===== config.mk =====
export PLATFORM = asap7
export DESIGN_NAME = alarm_clock
export DESIGN_NICKNAME = d
export VERILOG_FILES = /design/src/rtl/alarm_clock.sv
export SDC_FILE = /design/constraint.sdc
export NUM_CORES = 1
export LEC_CHECK = 0
export ABC_CLOCK_PERIOD_IN_PS = 740
export BUFFER_PORTS_ARGS = -buffer_cell BUFx3_ASAP7_75t_R
export CAP_MARGIN = 10
export CELL_PAD_IN_SITES_DETAIL_PLACEMENT = 1
export CELL_PAD_IN_SITES_GLOBAL_PLACEMENT = 2
export CORE_MARGIN = 1
export CORE_UTILIZATION = 35
export CORNER = TC
export CTS_BUF_LIST = BUFx4_ASAP7_75t_R
export DETAILED_ROUTE_END_ITERATION = 6
export PLACE_DENSITY = 0.81
export SYNTH_ARGS = -nofsm -noshare
export SYNTH_HDL_FRONTEND = slang
export SYNTH_SLANG_ARGS = --single-unit

===== constraint.sdc =====
# times in ps, capacitances in fF
create_clock -name clk -period 740 [get_ports clk]
set_input_delay 111 -clock clk [delete_from_list [all_inputs] [get_ports clk]]
set_output_delay 111 -clock clk [all_outputs]
set_load 0.5 [all_outputs]

===== src/rtl/alarm_clock.sv =====
// ============================================================================
// Module   : alarm_clock
// Brief    : 24-hour BCD HH:MM:SS clock with a programmable HH:MM sticky alarm
// Revision : 1.0
// ============================================================================
`default_nettype none

module alarm_clock #(
    parameter int CLK_PER_SEC = 10
) (
    input  logic       clk,
    input  logic       reset,
    input  logic [1:0] H_in1,
    input  logic [3:0] H_in0,
    input  logic [3:0] M_in1,
    input  logic [3:0] M_in0,
    input  logic       LD_time,
    input  logic       LD_alarm,
    input  logic       STOP_al,
    input  logic       AL_ON,
    output logic       Alarm,
    output logic [1:0] H_out1,
    output logic [3:0] H_out0,
    output logic [3:0] M_out1,
    output logic [3:0] M_out0,
    output logic [3:0] S_out1,
    output logic [3:0] S_out0
);

    localparam int c_DIV_W = (CLK_PER_SEC > 2) ? $clog2(CLK_PER_SEC) : 1;
    localparam logic [c_DIV_W-1:0] c_DIV_MAX = c_DIV_W'(CLK_PER_SEC - 1);
    localparam logic [c_DIV_W-1:0] c_DIV_ONE = c_DIV_W'(1);

    logic [c_DIV_W-1:0] r_div;
    logic [1:0]         r_h1;
    logic [3:0]         r_h0;
    logic [3:0]         r_m1;
    logic [3:0]         r_m0;
    logic [3:0]         r_s1;
    logic [3:0]         r_s0;
    logic [1:0]         r_al_h1;
    logic [3:0]         r_al_h0;
    logic [3:0]         r_al_m1;
    logic [3:0]         r_al_m0;
    logic               r_alarm;

    logic w_legal;
    logic w_tick;
    logic w_ld_time;
    logic w_ld_alarm;
    logic w_match;
    logic w_s0_wrap;
    logic w_s1_wrap;
    logic w_m0_wrap;
    logic w_m1_wrap;
    logic w_h_wrap;
    logic w_inc_s1;
    logic w_inc_m0;
    logic w_inc_m1;
    logic w_inc_h;

    always_comb begin
        w_legal    = (((H_in1 < 2'd2) && (H_in0 <= 4'd9)) ||
                      ((H_in1 == 2'd2) && (H_in0 <= 4'd3))) &&
                     (M_in1 <= 4'd5) && (M_in0 <= 4'd9);
        w_tick     = (r_div == c_DIV_MAX);
        w_ld_time  = LD_time && w_legal;
        w_ld_alarm = LD_alarm && w_legal;

        w_s0_wrap  = (r_s0 == 4'd9);
        w_s1_wrap  = (r_s1 == 4'd5);
        w_m0_wrap  = (r_m0 == 4'd9);
        w_m1_wrap  = (r_m1 == 4'd5);
        w_h_wrap   = (r_h1 == 2'd2) && (r_h0 == 4'd3);

        // Ripple carry: each digit advances only when all lower digits wrap.
        w_inc_s1   = w_tick && w_s0_wrap;
        w_inc_m0   = w_inc_s1 && w_s1_wrap;
        w_inc_m1   = w_inc_m0 && w_m0_wrap;
        w_inc_h    = w_inc_m1 && w_m1_wrap;

        w_match    = AL_ON &&
                     (r_h1 == r_al_h1) && (r_h0 == r_al_h0) &&
                     (r_m1 == r_al_m1) && (r_m0 == r_al_m0) &&
                     (r_s1 == 4'd0) && (r_s0 == 4'd0);
    end

    always_ff @(posedge clk) begin
        if (reset || w_ld_time) begin
            r_div <= '0;
        end else if (w_tick) begin
            r_div <= '0;
        end else begin
            r_div <= r_div + c_DIV_ONE;
        end
    end

    always_ff @(posedge clk) begin
        if (reset) begin
            r_h1 <= w_legal ? H_in1 : 2'd0;
            r_h0 <= w_legal ? H_in0 : 4'd0;
            r_m1 <= w_legal ? M_in1 : 4'd0;
            r_m0 <= w_legal ? M_in0 : 4'd0;
            r_s1 <= 4'd0;
            r_s0 <= 4'd0;
        end else if (w_ld_time) begin
            r_h1 <= H_in1;
            r_h0 <= H_in0;
            r_m1 <= M_in1;
            r_m0 <= M_in0;
            r_s1 <= 4'd0;
            r_s0 <= 4'd0;
        end else begin
            if (w_tick) begin
                r_s0 <= w_s0_wrap ? 4'd0 : r_s0 + 4'd1;
            end
            if (w_inc_s1) begin
                r_s1 <= w_s1_wrap ? 4'd0 : r_s1 + 4'd1;
            end
            if (w_inc_m0) begin
                r_m0 <= w_m0_wrap ? 4'd0 : r_m0 + 4'd1;
            end
            if (w_inc_m1) begin
                r_m1 <= w_m1_wrap ? 4'd0 : r_m1 + 4'd1;
            end
            if (w_inc_h) begin
                if (w_h_wrap) begin
                    r_h1 <= 2'd0;
                    r_h0 <= 4'd0;
                end else if (r_h0 == 4'd9) begin
                    r_h1 <= r_h1 + 2'd1;
                    r_h0 <= 4'd0;
                end else begin
                    r_h0 <= r_h0 + 4'd1;
                end
            end
        end
    end

    always_ff @(posedge clk) begin
        if (reset) begin
            r_al_h1 <= w_legal ? H_in1 : 2'd0;
            r_al_h0 <= w_legal ? H_in0 : 4'd0;
            r_al_m1 <= w_legal ? M_in1 : 4'd0;
            r_al_m0 <= w_legal ? M_in0 : 4'd0;
        end else if (w_ld_alarm) begin
            r_al_h1 <= H_in1;
            r_al_h0 <= H_in0;
            r_al_m1 <= M_in1;
            r_al_m0 <= M_in0;
        end
    end

    // Clear beats set, so holding STOP_al masks the alarm for the matching second.
    always_ff @(posedge clk) begin
        if (reset) begin
            r_alarm <= 1'b0;
        end else if (STOP_al || !AL_ON) begin
            r_alarm <= 1'b0;
        end else if (w_match) begin
            r_alarm <= 1'b1;
        end
    end

    assign Alarm  = r_alarm;
    assign H_out1 = r_h1;
    assign H_out0 = r_h0;
    assign M_out1 = r_m1;
    assign M_out0 = r_m0;
    assign S_out1 = r_s1;
    assign S_out0 = r_s0;

endmodule

`default_nettype wire


==> flow_metrics.env, run 1 <==
export IMPL_die_y_um=11.8
export IMPL_ctsHoldBuffers=0
export IMPL_max_cap_viol_count=0
export IMPL_slowest_stage="DFFHQNx1"
export IMPL_ff2ff_setup_slack_ps=409
export IMPL_hpwl_um=613
export IMPL_setup_tns_ps=0
export IMPL_clkLatencyLatePin_ps=57
export IMPL_cts_max_level=2
export IMPL_end_kind="register"
export IMPL_num_rows=35
export IMPL_p_leak_uw=0.0346
export IMPL_cts_root_buffer="BUFx4"
export IMPL_rsz0062_at_grt="false"
export IMPL_antenna_cells=0
export IMPL_drive_gt1_share_pct=30.8
export IMPL_synth_cell_types=31
export IMPL_clk_pin_slew_ps=24
export IMPL_fin_ws_ps=409
export IMPL_syn_nets=286
export IMPL_dr_pass1_iters=3
export IMPL_start_util_pct=36.3
export IMPL_drv_slew=0
export IMPL_vias=2623
export IMPL_critPathRequiredTime_ps=786
export IMPL_cp_slowest_stage_delay_ps=75
export IMPL_fillers=613
export IMPL_vias_per_cell=6.99
export IMPL_min_period_over_period_pct=44.8
export IMPL_detail_route_wl_per_cell_um=2.10
export IMPL_worstSetupStartpointType="register"
export IMPL_gp_congestion=0.510
export IMPL_wl_m4_um=51
export IMPL_cts_setup_buffers=0
export IMPL_ant_nets=0
export IMPL_critPathArrivalTime_ps=377
export IMPL_cts_buffer_depth=2
export IMPL_crit_path_max_fanout=6
export IMPL_setup_viol=0
export IMPL_ir_drop_mv=0.715
export IMPL_final_common_cell="BUFx3"
export IMPL_core_um2=91.9
export IMPL_numCtsBuffers=5
export IMPL_finalWirelength_um=789
export IMPL_syn_avg_cell_area_um2=0.125
export IMPL_die_area_um2=138
export IMPL_path_common_cell="OR5x1"
export IMPL_hold_viol_final=0
export IMPL_min_path_type="register to register"
export IMPL_drt_initial_drc_count=45
export IMPL_overflow=0
export IMPL_area_growth_synth_to_final_pct=16.9
export IMPL_drc=0
export IMPL_io_pins=43
export IMPL_crit_type="register to register"
export IMPL_grt_pass1_wl_um=1270
export IMPL_cts_repair_resized=0
export IMPL_grt_pass1_vias=2554
export IMPL_power_density_mw_per_mm2=3580
export IMPL_syn_cell_area_um2=33.3
export IMPL_place_port_buffers=42
export IMPL_route_m3_wl_um=373
export IMPL_cts_num_sinks=41
export IMPL_clock_skew_ps=4.09
export IMPL_tightest_slew_ps=184
export IMPL_status="completed"
export IMPL_crit_chain="INVx3 > OR5x1 > OR4x1 > OR5x1 > XNOR2x1 > AND2x4"
export IMPL_min_period_ps=331
export IMPL_grt_max_degree=26
export IMPL_track_usage_pct=7.20
export IMPL_max_freq_ghz=3.02
export IMPL_fin_util_pct=42.4
export IMPL_m2Wirelength_um=342
export IMPL_relSlewSlack_pct=42.4
export IMPL_final_nets=324
export IMPL_most_common_layout_cells="BUFx3, DFFHQNx1, INVx1"
export IMPL_synth_cells=266
export IMPL_ys_warn_count=1
export IMPL_tritoncts="done"
export IMPL_dp_worst_setup_slack_ps=356
export IMPL_yosysSeqAreaShare_pct=35.9
export IMPL_fp_dieW_um=11.8
export IMPL_ys_seq_elements=41
## cell families after synthesis
kind of cell              after synthesis  synth area share (%)
AOI/OAI and AO/OA                      86                  29.6
xor gates and xnor gates               11                  5.33
buffers and inverters                  53                  8.09
DFF                                    41                  35.9
and+or+nand+nor                        75                  21.1
## synthesized netlist by cell type, drive strengths merged
cell	number	area (µm²)
OA22	2	0.292
AND2	10	0.933
OA21	8	0.816
OR4	8	0.816
INV	42	1.88
AOI21	6	0.700
OA211	8	0.933
DFFHQN	41	12.0
AND3	15	1.31
AND5	2	0.233
AND4	3	0.306
AO32	1	0.117
AO22	20	2.64
AO222	1	0.175
OR3	9	0.787
OR5	7	0.816
XOR2	5	0.802
NOR2	6	0.525
BUF	11	0.816
NAND2	13	1.14
OR2	2	0.175
AO21	28	2.45
AOI22	6	0.875
AO221	6	0.875
XNOR2	6	0.977
## sequential cells by signal, indices dropped and copies added (netlist names)
register / count
H_out0: 4
M_out0: 4
M_out1: 4
S_out0: 4
S_out1: 4
r_al_h0: 4
r_al_m0: 4
r_al_m1: 4
r_div: 4
H_out1: 2
r_al_h1: 2
Alarm: 1
## power breakdown
group / internal (µW) / total (µW) / leakage [µW] / switching, µW
registers: 69.7 / 74.6 / 0.00912 / 4.90
logic: 15.0 / 27.1 / 0.0246 / 12.1
clock network: 15.5 / 37.7 / 0.000844 / 22.2
## final timing paths
| check | start | endpoint | cells past startpoint |
|---|---|---|---|
| worst max-delay path | r_div[1] | M_out1[3] | 6 |
| worst min-delay path | Alarm | Alarm | 1 |
| worst max register to register | r_div[1] | M_out1[3] | 6 |
| worst min register to register | Alarm | Alarm | 1 |
## cell type report
class / instances / area (µm²) / area share [%]
clock inverter: 2 / 0.131 / 0.337
inverter: 42 / 1.88 / 4.82
sequential: 41 / 12.0 / 30.7
tap: 70 / 2.04 / 5.24
multi-input combinational: 172 / 18.7 / 47.9
clock buffer: 6 / 0.612 / 1.57
timing repair buffer: 42 / 3.67 / 9.42
## critical path: cells and delay by family, from the launching register on
family	cells	cell delay, ps
buffers and inverters	1	17
AND/OR/NAND/NOR	4	210
flip-flops	1	75
XOR/XNOR	1	16
## routing by layer
layer	up-vias	share of wire [%]	GRT usage [%]
M6	0	0	0
M3	108	47	14.3
M2	1463	43	16.7
M5	0	2.7	1.94
M7	-	0	0
M1	1030	-	-
M4	22	6.5	1.96
## metrics by stage
| step | hold slack, ps | instance area [µm²] | cells | power [µW] |
|---|---|---|---|---|
| 6_report | 53.3 | 39.0 | 375 | 139 |
| 5_1_grt | 56.4 | 39.0 | 375 | 144 |
| 4_1_cts | 53.7 | 39.0 | 375 | 140 |
| 3_5_place_dp | 54.0 | 38.2 | 367 | 105 |
| 3_3_place_gp | 52.7 | 38.2 | 367 | 105 |
| 2_1_floorplan | 51.4 | 33.3 | 266 | 96.7 |
(Power assumes the default switching activity.)
==> run 2, diff against run 1 <==
Settings changed: ABC_CLOCK_PERIOD_IN_PS 740 to 310.
Clock period 740 ps to 310 ps, I/O delays scaled along.
==> flow_metrics.env, run 2 (synthesized netlist as in run 1, its figures left out) <==
export IMPL_status="completed"
export IMPL_clkLatencyLatePin_ps=56
export IMPL_die_y_um=11.8
export IMPL_ctsHoldBuffers=0
export IMPL_dp_cells=383
export IMPL_finalWirelength_um=820
export IMPL_cts_repair_resized=0
export IMPL_startpoint="r_div[0]"
export IMPL_rsz0062_at_grt="false"
export IMPL_end_kind="register"
export IMPL_fp_dieW_um=11.8
export IMPL_holdWs_ps=8.49
export IMPL_finalNonFillerCells=390
export IMPL_ant_nets=0
export IMPL_drc=0
export IMPL_power_density_mw_per_mm2=8320
export IMPL_setup_viol=0
export IMPL_ir_drop_mv=1.90
export IMPL_clock_skew_ps=2.88
export IMPL_start_util_pct=36.3
export IMPL_drive_gt1_share_pct=34.1
export IMPL_gp_congestion=0.535
export IMPL_die_area_um2=138
export IMPL_min_path_type="input pin to register"
export IMPL_worstSetupStartpointType="register"
export IMPL_grt_max_degree=18
export IMPL_cts_setup_buffers=0
export IMPL_min_period_over_period_pct=95.7
export IMPL_track_usage_pct=7.37
export IMPL_core_um2=91.9
export IMPL_tritoncts="done"
export IMPL_most_common_layout_cells="BUFx3, DFFHQNx1, INVx1"
export IMPL_place_area_um2=39.6
export IMPL_place_port_buffers=42
export IMPL_final_nets=340
export IMPL_final_common_cell="BUFx3"
export IMPL_grt_pass1_wl_um=1270
export IMPL_io_pins=43
export IMPL_fin_area_um2=40.3
export IMPL_dr_pass1_iters=3
export IMPL_max_freq_ghz=3.37
export IMPL_rr_endpoint="M_out0[3]"
export IMPL_p_leak_uw=0.0369
export IMPL_cts_root_buffer="BUFx4"
export IMPL_cts_num_sinks=41
export IMPL_hold_viol_final=0
export IMPL_vias_per_cell=6.95
export IMPL_area_growth_synth_to_final_pct=20.9
export IMPL_seqCellArea_um2=12.0
export IMPL_ff2ff_setup_slack_ps=13
export IMPL_multi_input_area_um2=18.7
export IMPL_detail_route_wl_per_cell_um=2.10
export IMPL_reg2reg_depth=6
export IMPL_cts_buffer_depth=2
export IMPL_numCtsBuffers=5
export IMPL_critPathArrivalTime_ps=350
export IMPL_drv_slew=0
export IMPL_whs_path_depth=2
export IMPL_drt_initial_drc_count=52
export IMPL_antenna_cells=0
export IMPL_tightest_slew_ps=94.8
export IMPL_vias=2710
export IMPL_crit_path_max_fanout=7
export IMPL_r2r_start="r_div[0]"
export IMPL_cts_max_level=2
export IMPL_max_cap_viol_count=0
export IMPL_min_period_ps=297
export IMPL_overflow=0
export IMPL_fillers=611
export IMPL_fin_util_pct=43.9
export IMPL_hpwl_um=649
export IMPL_num_rows=35
export IMPL_clk_pin_slew_ps=24
export IMPL_crit_end="M_out0[3]"
export IMPL_setup_tns_ps=0
export IMPL_grt_pass1_vias=2512
export IMPL_crit_type="register to register"
export IMPL_critPathRequiredTime_ps=363
export IMPL_relSlewSlack_pct=70.4
-- run 2: cell types whose count changed in the layout (fill, tap and decap cells not counted) --
| cell | delta |
|---|---|
| BUFx3 | +16 |
| INVx3 | -1 |
-- run 2: worst min-delay path by stage --
| stage | from | end | slack, ps |
|---|---|---|---|
| finish | M_in1[0] | M_out1[0] | 8 |
| global route | H_in0[0] | r_al_h0[0] | 6 |
| CTS | M_in1[0] | M_out1[0] | 8 |
| detailed placement | Alarm | Alarm | 53 |
| global placement | Alarm | Alarm | 53 |
| floorplan | Alarm | Alarm | 51 |
-- run 2: worst max-delay path, cell delays in order, from the launching register on --
cell,delay [ps]
DFFHQNx1,73
OR5x1,71
OR4x1,50
BUFx3,26
AO221x1,30
AO22x1,25
OA21x2,17
-- run 2: per-stage QoR --
step | power [µW] | worst slack [ps]
floorplan | 231 | 5.35
global placement | 255 | 18.8
detailed placement | 255 | 15.9
CTS | 337 | 13.6
global route | 345 | 4.80
finish | 335 | 13.4
-- run 2: report_power, final --
group / switching, µW / internal (µW) / leakage, µW
logic: 34.7 / 40.2 / 0.0271
registers: 7.58 / 166 / 0.00912
clock network: 50.8 / 35.9 / 0.000767
total: 93.0 / 242 / 0.0369
-- run 2: cell type report --
| cell class | instances | share of cell area (%) |
|---|---|---|
| flip-flops and latches | 41 | 29.7 |
| clock buffers | 6 | 1.52 |
| clock inverters | 1 | 0.145 |
| inverters | 42 | 4.67 |
| well taps | 70 | 5.06 |
| multi-input cells | 172 | 46.4 |
| repair buffers | 58 | 12.6 |
-- run 2: layer usage --
metal  vias up  global-route usage, %  routed length, µm
M7           -                      0                  0
M6           0                      0                  0
M5           0                   2.15                 20
M4          19                   2.08                 57
M3         124                   13.7                382
M2        1506                   18.1                359
M1        1061                      -                  -
